--- config.mk ---
export PLATFORM = asap7
export DESIGN_NAME = melody_player
export DESIGN_NICKNAME = d
export VERILOG_FILES = /design/src/rtl/melody_player.sv
export SDC_FILE = /design/constraint.sdc
export NUM_CORES = 1
export LEC_CHECK = 0
export BUFFER_PORTS_ARGS = -buffer_cell BUFx2_ASAP7_75t_R
export CORE_AREA = 1 1 9.9 10.1
export CORNER = BC
export CTS_CLUSTER_SIZE = 14
export DETAILED_ROUTE_END_ITERATION = 10
export DIE_AREA = 0 0 10.9 11.1
export PLACE_DENSITY = 0.77
export RECOVER_POWER = 100
export SLEW_MARGIN = 10
export SYNTH_ARGS = -nofsm -noshare
export SYNTH_HDL_FRONTEND = slang
export SYNTH_SLANG_ARGS = --single-unit
--- constraint.sdc ---
# times in ps, capacitances in fF
create_clock -name clk -period 290 [get_ports clk]
set_input_delay 29 -clock clk [delete_from_list [all_inputs] [get_ports clk]]
set_output_delay 29 -clock clk [all_outputs]
set_load 1 [all_outputs]
--- src/rtl/melody_player.sv ---
// melody_player: plays one of four fixed melodies as a square wave on beep.
// Build with MELODY_PREEMPT_EN defined to let start abort a running melody.
module melody_player #(
    parameter int CLK_HZ    = 100000000,
    parameter int NOTE_MS   = 125,
    parameter int MAX_NOTES = 16
) (
    input  logic       clk,
    input  logic       rst,
    input  logic       start,
    input  logic [1:0] sel,
    input  logic       mute,
    output logic       beep,
    output logic       busy,
    output logic       done
);
    localparam int TICK_CYCLES = CLK_HZ / 1000 * NOTE_MS;

    function automatic int hp_calc(input int f);
        int h;
        h = CLK_HZ / (2 * f);
        return (h < 1) ? 1 : h;
    endfunction

    localparam int HP_TAB [16] = '{
        1,
        hp_calc(262), hp_calc(294), hp_calc(330), hp_calc(349),
        hp_calc(392), hp_calc(440), hp_calc(494), hp_calc(523),
        hp_calc(587), hp_calc(659), hp_calc(698), hp_calc(784),
        hp_calc(880), hp_calc(988),
        1
    };

    localparam int HPW = $clog2(hp_calc(262) + 1);
    localparam int TW  = $clog2(TICK_CYCLES + 1);
    localparam int IW  = $clog2(MAX_NOTES + 1);

    localparam logic [3:0] N_REST = 4'd0;
    localparam logic [3:0] N_A4   = 4'd6;
    localparam logic [3:0] N_C5   = 4'd8;
    localparam logic [3:0] N_E5   = 4'd10;
    localparam logic [3:0] N_G5   = 4'd12;
    localparam logic [3:0] N_A5   = 4'd13;
    localparam logic [3:0] N_END  = 4'd15;
    localparam logic [7:0] END_E  = {N_END, 4'd0};

    typedef enum logic [1:0] {IDLE, LOAD, PLAY} state_t;

    function automatic logic [7:0] rom(input logic [1:0]    s,
                                       input logic [IW-1:0] i);
        logic [7:0] e;
        e = END_E;
        case (s)
            2'd0: case (i)
                IW'(0):  e = {N_A4, 4'd2};
                default: e = END_E;
            endcase
            2'd1: case (i)
                IW'(0):  e = {N_C5, 4'd1};
                IW'(1):  e = {N_E5, 4'd1};
                IW'(2):  e = {N_G5, 4'd2};
                default: e = END_E;
            endcase
            2'd2: case (i)
                IW'(0):  e = {N_C5, 4'd1};
                IW'(1):  e = {N_REST, 4'd1};
                IW'(2):  e = {N_C5, 4'd1};
                default: e = END_E;
            endcase
            default: case (i)
                IW'(0):  e = {N_A5, 4'd4};
                IW'(1):  e = {N_REST, 4'd1};
                IW'(2):  e = {N_A5, 4'd4};
                default: e = END_E;
            endcase
        endcase
        // Running off the table without an END marker still ends the melody
        if (int'(i) >= MAX_NOTES) e = END_E;
        return e;
    endfunction

    state_t           state_q, state_d;
    logic [1:0]       sel_q;
    logic [IW-1:0]    idx;
    logic [HPW-1:0]   tone_cnt;
    logic [TW-1:0]    tick_cnt;
    logic [3:0]       dur_cnt;
    logic             beep_q;
    logic             restart;
    logic             abort;

    logic [7:0]       entry;
    logic [3:0]       note;
    logic [3:0]       durm1;
    logic [HPW-1:0]   hp_m1;
    logic             is_end;
    logic             is_rest;
    logic             tick_last;
    logic             note_last;

    assign entry     = rom(sel_q, idx);
    assign note      = entry[7:4];
    assign durm1     = (entry[3:0] == 4'd0) ? 4'd0 : entry[3:0] - 4'd1;
    assign hp_m1     = HPW'(HP_TAB[note] - 1);
    assign is_end    = (note == N_END);
    assign is_rest   = (note == N_REST);
    assign tick_last = (tick_cnt == TW'(TICK_CYCLES - 1));
    assign note_last = tick_last && (dur_cnt == durm1);

`ifdef MELODY_PREEMPT_EN
    assign abort = start && (state_q != IDLE);
`else
    assign abort = 1'b0;
`endif

    always_ff @(posedge clk) begin
        if (rst) state_q <= IDLE;
        else     state_q <= state_d;
    end

    always_comb begin
        state_d = state_q;
        restart = 1'b0;
        unique case (state_q)
            IDLE: begin
                if (start) begin
                    state_d = LOAD;
                    restart = 1'b1;
                end
            end
            LOAD:    state_d = is_end ? IDLE : PLAY;
            PLAY:    if (note_last) state_d = LOAD;
            default: state_d = IDLE;
        endcase
        if (abort) begin
            state_d = LOAD;
            restart = 1'b1;
        end
    end

    always_ff @(posedge clk) begin
        if (rst) begin
            sel_q    <= 2'd0;
            idx      <= '0;
            tone_cnt <= '0;
            tick_cnt <= '0;
            dur_cnt  <= 4'd0;
            beep_q   <= 1'b0;
        end else begin
            if (restart) begin
                sel_q <= sel;
                idx   <= '0;
            end else if (state_q == PLAY && note_last) begin
                idx <= idx + IW'(1);
            end
            // Every note starts from a clean low phase with zeroed timers
            if (restart || state_q != PLAY || note_last) begin
                tone_cnt <= '0;
                tick_cnt <= '0;
                dur_cnt  <= 4'd0;
                beep_q   <= 1'b0;
            end else begin
                if (tick_last) begin
                    tick_cnt <= '0;
                    dur_cnt  <= dur_cnt + 4'd1;
                end else begin
                    tick_cnt <= tick_cnt + TW'(1);
                end
                if (is_rest) begin
                    tone_cnt <= '0;
                    beep_q   <= 1'b0;
                end else if (tone_cnt == hp_m1) begin
                    tone_cnt <= '0;
                    beep_q   <= ~beep_q;
                end else begin
                    tone_cnt <= tone_cnt + HPW'(1);
                end
            end
        end
    end

    assign beep = beep_q && !mute && !abort;
    assign busy = (state_q != IDLE);
    assign done = (state_q == LOAD) && is_end;
endmodule

==> results.sh, run 1 <==
export IMPL_synth_top_area_frac=0.379
export IMPL_core_area_um2=78.9
export IMPL_cpMostUsedCell="AND4x1"
export IMPL_setup_slack_ps=9.52
export IMPL_start_kind="flip-flop"
export IMPL_fin_crit_ps=280
export IMPL_drv_cap=0
export IMPL_nets=359
export IMPL_hpwl_um=499
export IMPL_clk_latency_ps=45
export IMPL_path_max_fanout=14
export IMPL_die_area_um2=121
export IMPL_rsz0062_at_grt="no"
export IMPL_ys_seq_elements=56
export IMPL_drv_slew=0
export IMPL_path_cells="AND4x1, BUFx3, OAI21x1, XNOR2x2, OA211x2, AND5x1, NAND2x1, BUFx6f, AND4x1"
export IMPL_drt_total_wl_um=657
export IMPL_yosys_warnings=1
export IMPL_ys_seq_area_frac=0.379
export IMPL_status="completed"
export IMPL_synth_cell_types=32
export IMPL_cp_slowest_cell="DFFHQNx1"
export IMPL_placementRows=33
export IMPL_placed_cell_area_um2=46.3
export IMPL_ant_nets=0
export IMPL_synth_nets=335
export IMPL_cts_tree="done"
export IMPL_crit_type="flip-flop to flip-flop"
export IMPL_grt_pass1_wl_um=1120
export IMPL_gp_congestion=0.513
export IMPL_h_tree_depth=2
export IMPL_hold_violations=0
export IMPL_crit_path_end_kind="flip-flop"
export IMPL_initialDrtViolationCount=19
export IMPL_skew_ps=4.56
export IMPL_max_freq_ghz=3.57
export IMPL_portBuffers=8
export IMPL_p_clk_frac=0.275
export IMPL_dr_wl_m3_um=342
export IMPL_cts_sinks=56
export IMPL_slew_headroom=0.833
export IMPL_dp_slack_ps=11.5
export IMPL_dr_pass1_iters=3
export IMPL_reg2reg_slack_ps=10
export IMPL_power_switching_uw=125
export IMPL_grt_overflow=0
export IMPL_cp_required_ps=325
export IMPL_first_global_vias=2718
export IMPL_r2r_start="idx[3]"
export IMPL_postCtsSetupBuffers=0
export IMPL_ctsResizeCount=0
export IMPL_antenna_cells=0
export IMPL_worstSetupStartpoint="idx[3]"
export IMPL_async_flop_share=0
export IMPL_avgRoutedWirePerCell_um=1.56
export IMPL_holdCritStartpoint="rst"
export IMPL_worstMarginPinSlew_ps=53.4
export IMPL_die_h_um=11.1
export IMPL_wl_m4_um=30
export IMPL_avgSynthCellArea_um2=0.131
export IMPL_switching_share=0.263
export IMPL_peakVddDrop_mv=2.66
export IMPL_ys_top_cells_by_area="DFFHQNx1, AND3x1, NAND2x1, XNOR2x2, OR3x1"
export IMPL_root_buffer="BUFx2"
export IMPL_grt_max_degree=21
export IMPL_viasPerCell=6.73
export IMPL_io_pins=9
export IMPL_chipWidth_um=10.9
export IMPL_area_growth_pct=8.92
export IMPL_ys_flop_type="DFFHQNx1"
export IMPL_initial_core_util=0.547
export IMPL_holdBufCountCts=0
export IMPL_fin_crit_sh=0.967
export IMPL_synth_largest_area_cell="DFFHQNx1"
export IMPL_p_int_uw=350
export IMPL_hp_class="input pin to flip-flop"
export IMPL_p_seq_frac=0.623
export IMPL_fin_area_um2=47.0
export IMPL_drc=0
export IMPL_critPathArrivalTime_ps=315
export IMPL_clk_path_buf_depth=2
export IMPL_track_usage=0.0685
export IMPL_synth_area_um2=43.1
export IMPL_wl_m2_um=271
export IMPL_synth_cells=329
export IMPL_drive_above_1_share=0.254
export IMPL_max_stage_delay_ps=55
export IMPL_comb_power_share=0.102
export IMPL_vias=2827
export IMPL_cts_buffers=5
export IMPL_setup_viol=0
export IMPL_power_density_nw_per_um2=10100
export IMPL_cts_clk_slew_worst_paths_ps=37
export IMPL_p_leak_nw=30.7
[Yosys cell counts, types with 3 or more instances]
library cell and instances:
DFFHQNx1 56, AND3x1 48, NAND2x1 30, INVx1 29
OR3x1 19, AND4x1 14, OAI21x1 14, AO21x1 13
OR4x1 12, XNOR2x2 12, XOR2x2 10, OR2x2 9
AND2x2 7, BUFx2 7, OR5x1 7, OA211x2 6
AND5x1 4, BUFx6f 4, NAND3x1 4, NOR2x1 4
BUFx3 3
[per-stage QoR]
step | instances | setup TNS (ps) | hold slack, ps | power (mW) | util
global placement | 410 | 0 | 45.5 | 0.354 | 0.586
detailed placement | 410 | 0 | 45.7 | 0.355 | 0.586
global route | 420 | 0 | 5.40 | 0.486 | 0.596
finish | 420 | 0 | 6.58 | 0.474 | 0.596
CTS | 418 | 0 | 1.02 | 0.477 | 0.594
floorplan | 329 | -9.68 | 40.1 | 0.348 | -
[worst max-delay path: cells and delay by family (launching register included)]
| family | cells | cell delay [ps] |
|---|---|---|
| simple gates | 4 | 105 |
| xor+xnor | 1 | 21 |
| compound gates | 2 | 41 |
| flops | 1 | 55 |
| buf+inv | 2 | 43 |
[power groups by stage]
stage	Sequential [mW]	Clock [mW]	Combinational, mW
floorplan	0.306	0	0.0424
global placement	0.307	0	0.0477
detailed placement	0.307	0	0.0478
CTS	0.296	0.134	0.0479
global route	0.296	0.140	0.0502
finish	0.296	0.130	0.0482
[placed cells by master (no fill, tap or decap), types with 6 or more instances in the layout]
cell type / netlist / final
OA211x2: 6 / 6
BUFx3: 3 / 17
AO21x1: 13 / 13
NAND2x1: 30 / 30
BUFx2: 7 / 18
OAI21x1: 14 / 14
DFFHQNx1: 56 / 55
AND2x2: 7 / 7
OR3x1: 19 / 19
XOR2x2: 10 / 10
AND4x1: 14 / 15
XNOR2x2: 12 / 12
OR4x1: 12 / 12
AND3x1: 48 / 48
OR5x1: 7 / 7
OR2x2: 9 / 9
INVx1: 29 / 29
[cell type report]
| class | count | area (um2) |
|---|---|---|
| timing repair buffer | 31 | 2.65 |
| fill | 434 | 31.9 |
| tap | 66 | 1.92 |
| multi-input combinational | 230 | 24.2 |
| sequential | 56 | 16.3 |
| inverter | 29 | 1.27 |
| clock inverter | 2 | 0.190 |
| clock buffer | 6 | 0.437 |
[sequential cells by signal, summed over array words and instances, names as in the netlist]
register / count
tick_cnt: 24
tone_cnt: 18
idx: 5
dur_cnt: 4
sel_q: 2
state_q: 2
beep_q: 1
[routing by layer]
metal / share of wire / track usage / up-vias
M3: 0.52 / 0.146 / 76
M6: 0 / 0 / 0
M4: 0.046 / 0.0148 / 18
M1: - / - / 1214
M7: 0 / 0 / -
M5: 0.020 / 0.0191 / 0
M2: 0.41 / 0.151 / 1519
[kinds of logic (layout without fill, tap and decap cells)]
logic type,Yosys count,after routing,synth area share
DFF,56,56,0.379
xor gates and xnor gates,22,22,0.0818
adders and majority gates,1,1,0.00304
AOI/OAI and AO/OA,45,45,0.119
buffers and inverters,43,68,0.0608
and+or+nand+nor,162,162,0.357
[final timing paths]
check / to / depth (start not counted)
worst max register to register: tone_cnt[4] / 9
worst max-delay path: tone_cnt[4] / 9
worst min register to register: tick_cnt[13] / 2
worst min-delay path: state_q[0] / 3
Note: power is estimated with default switching activity, not from simulation.
==> run 2, diff against run 1 <==
--- a/config.mk
+++ b/config.mk
@@ -6,14 +6,15 @@
 export NUM_CORES = 1
 export LEC_CHECK = 0
 export BUFFER_PORTS_ARGS = -buffer_cell BUFx2_ASAP7_75t_R
-export CORE_AREA = 1 1 9.9 10.1
+export CORE_AREA = 1 1 9.8 10
 export CORNER = BC
 export CTS_CLUSTER_SIZE = 14
 export DETAILED_ROUTE_END_ITERATION = 10
-export DIE_AREA = 0 0 10.9 11.1
-export PLACE_DENSITY = 0.77
+export DIE_AREA = 0 0 10.8 11
+export PLACE_DENSITY = 0.81
 export RECOVER_POWER = 100
 export SLEW_MARGIN = 10
 export SYNTH_ARGS = -nofsm -noshare
 export SYNTH_HDL_FRONTEND = slang
 export SYNTH_SLANG_ARGS = --single-unit
+export TNS_END_PERCENT = 20
==> constraint.sdc (replaced) <==
# times in ps, capacitances in fF
create_clock -name clk -period 310 [get_ports clk]
set_input_delay 31 -clock clk [delete_from_list [all_inputs] [get_ports clk]]
set_output_delay 31 -clock clk [all_outputs]
set_load 1 [all_outputs]
==> run 2 against run 1 <==
Against the previous run: global-route usage grew 0.18 points; register-to-register slack gained 12 ps; worst hold slack lost 0.71 ps; die area shrank 1.8%; sequential share of layout area grew 0.93 points; clock power shrank 19%; highest routed layer unchanged; critical path depth is the same.
==> results.sh, run 2 (synthesis results as in run 1) <==
export IMPL_grt_overflow=0
export IMPL_cp_slowest_cell="DFFHQNx1"
export IMPL_wl_m2_um=261
export IMPL_drc=0
export IMPL_total_power_uw=424
export IMPL_post_place_cells=402
export IMPL_fin_cells=408
export IMPL_root_buffer="BUFx2"
export IMPL_worstMarginPinSlew_ps=67.0
export IMPL_slew_headroom=0.791
export IMPL_skew_ps=4.86
export IMPL_comb_power_share=0.098
export IMPL_drive_above_1_share=0.225
export IMPL_setup_viol=0
export IMPL_holdBufCountCts=0
export IMPL_core_area_um2=77.9
export IMPL_ctsResizeCount=0
export IMPL_clk_path_buf_depth=2
export IMPL_cts_sinks=56
export IMPL_grt_max_degree=21
export IMPL_drv_cap=0
export IMPL_portBuffers=8
export IMPL_crit_path_end_kind="flip-flop"
export IMPL_first_global_vias=2705
export IMPL_reg_top3="tick_cnt (24), tone_cnt (18), idx (5)"
export IMPL_worstSetupStartpoint="idx[2]"
export IMPL_max_stage_delay_ps=58
export IMPL_area_growth_pct=5.98
export IMPL_crit_type="flip-flop to flip-flop"
export IMPL_grt_pass1_wl_um=1120
export IMPL_path_cells="AND4x1, BUFx2, OAI21x1, XNOR2x2, OA211x2, AND5x1, NAND2x1, BUFx2, AND4x1"
export IMPL_die_h_um=11
export IMPL_power_switching_uw=107
export IMPL_path_buf_inv=2
export IMPL_p_seq_frac=0.655
export IMPL_viasPerCell=7.03
export IMPL_max_freq_ghz=3.46
export IMPL_io_pins=9
export IMPL_critPathArrivalTime_ps=322
export IMPL_clk_latency_ps=43
export IMPL_p_int_uw=318
export IMPL_ant_nets=0
export IMPL_cts_tree="done"
export IMPL_gp_congestion=0.533
export IMPL_cp_required_ps=343
export IMPL_path_max_fanout=18
export IMPL_die_area_um2=119
export IMPL_antenna_cells=0
export IMPL_dr_wl_m3_um=340
export IMPL_fillers=395
export IMPL_holdCritStartpoint="sel[0]"
export IMPL_placed_cell_area_um2=45.4
export IMPL_start_kind="flip-flop"
export IMPL_layout_common_cells="DFFHQNx1, AND3x1, NAND2x1"
export IMPL_h_tree_depth=2
export IMPL_drv_slew=0
export IMPL_top_register="tick_cnt"
export IMPL_chipWidth_um=10.8
export IMPL_hold_violations=0
export IMPL_hp_class="input pin to flip-flop"
export IMPL_fin_crit_ps=289
export IMPL_largest_reg_flops=24
export IMPL_wl_m4_um=34
export IMPL_avgRoutedWirePerCell_um=1.59
export IMPL_switching_share=0.252
export IMPL_p_leak_nw=28.7
export IMPL_initialDrtViolationCount=80
export IMPL_path_delay_family="simple AND/OR/NAND/NOR gates"
export IMPL_track_usage=0.0704
export IMPL_nets=349
export IMPL_p_clk_frac=0.247
export IMPL_r2r_start="idx[2]"
export IMPL_rsz0062_at_grt="no"
export IMPL_power_density_nw_per_um2=9280
export IMPL_initial_core_util=0.553
export IMPL_fin_area_um2=45.7
export IMPL_vias=2868
export IMPL_cts_buffers=5
export IMPL_dr_pass1_iters=3
export IMPL_final_common_cell="DFFHQNx1"
export IMPL_postCtsSetupBuffers=0
export IMPL_status="completed"
export IMPL_drt_total_wl_um=650
export IMPL_peakVddDrop_mv=2.77
export IMPL_fin_crit_sh=0.932
export IMPL_hpwl_um=492
export IMPL_final_setup_tns_ps=0
export IMPL_placementRows=33
export IMPL_cts_clk_slew_worst_paths_ps=33
-- run 2: changes by cell type in the layout (fill, tap and decap cells not counted) --
cell	change
DFFHQNx1	+1
BUFx6f	-2
DFFHQNx2	-1
INVx6	-1
BUFx3	-9
AND2x2	+1
AND2x4	-1
-- run 2: worst paths after layout --
check	end	slack, ps	cells past startpoint
max	tone_cnt[16]	21	9
min	sel_q[0]	6	2
max reg2reg	tone_cnt[16]	21	9
min reg2reg	tick_cnt[13]	46	2
-- run 2: worst reg2reg max path: stages, from the launching register on --
cell and delay (ps):
DFFHQNx1 58, AND4x1 37, BUFx2 26, OAI21x1 18, XNOR2x2 21, OA211x2 25, AND5x1 24, NAND2x1 10
BUFx2 31, AND4x1 29
-- run 2: final cells by class --
| type | count | area [um2] | share of cell area |
|---|---|---|---|
| flip-flops and latches | 56 | 16.3 | 0.357 |
| well taps | 66 | 1.92 | 0.0421 |
| multi-input cells | 230 | 24.1 | 0.527 |
| repair buffers | 21 | 1.65 | 0.0360 |
| clock inverters | 1 | 0.0729 | 0.00159 |
| clock buffers | 5 | 0.365 | 0.00797 |
| inverters | 29 | 1.27 | 0.0277 |
-- run 2: power groups by stage --
| stage | logic (mW) | clock network, mW | registers [mW] |
|---|---|---|---|
| 6_report | 0.0416 | 0.105 | 0.278 |
| 4_1_cts | 0.0418 | 0.107 | 0.278 |
| 3_5_place_dp | 0.0418 | 0 | 0.288 |
| 5_1_grt | 0.0433 | 0.112 | 0.278 |
| 3_3_place_gp | 0.0415 | 0 | 0.288 |
| 2_1_floorplan | 0.0397 | 0 | 0.286 |
-- run 2: metrics by stage --
| step | hold WS, ps | setup WS (ps) | utilization |
|---|---|---|---|
| detailed placement | 44.8 | 32.4 | 0.583 |
| finish | 5.87 | 21.2 | 0.587 |
| global route | 4.15 | 12.1 | 0.587 |
| CTS | 5.23 | 31.3 | 0.588 |
| floorplan | 42.1 | 9.90 | - |
| global placement | 45.0 | 36.2 | 0.583 |
-- run 2: layer usage --
layer | up-vias | GRT usage | share of wire
M4 | 14 | 0.0203 | 0.052
M5 | 0 | 0.0175 | 0.020
M6 | 0 | 0 | 0
M3 | 93 | 0.146 | 0.52
M7 | - | 0 | 0
M2 | 1569 | 0.158 | 0.40
M1 | 1192 | - | -
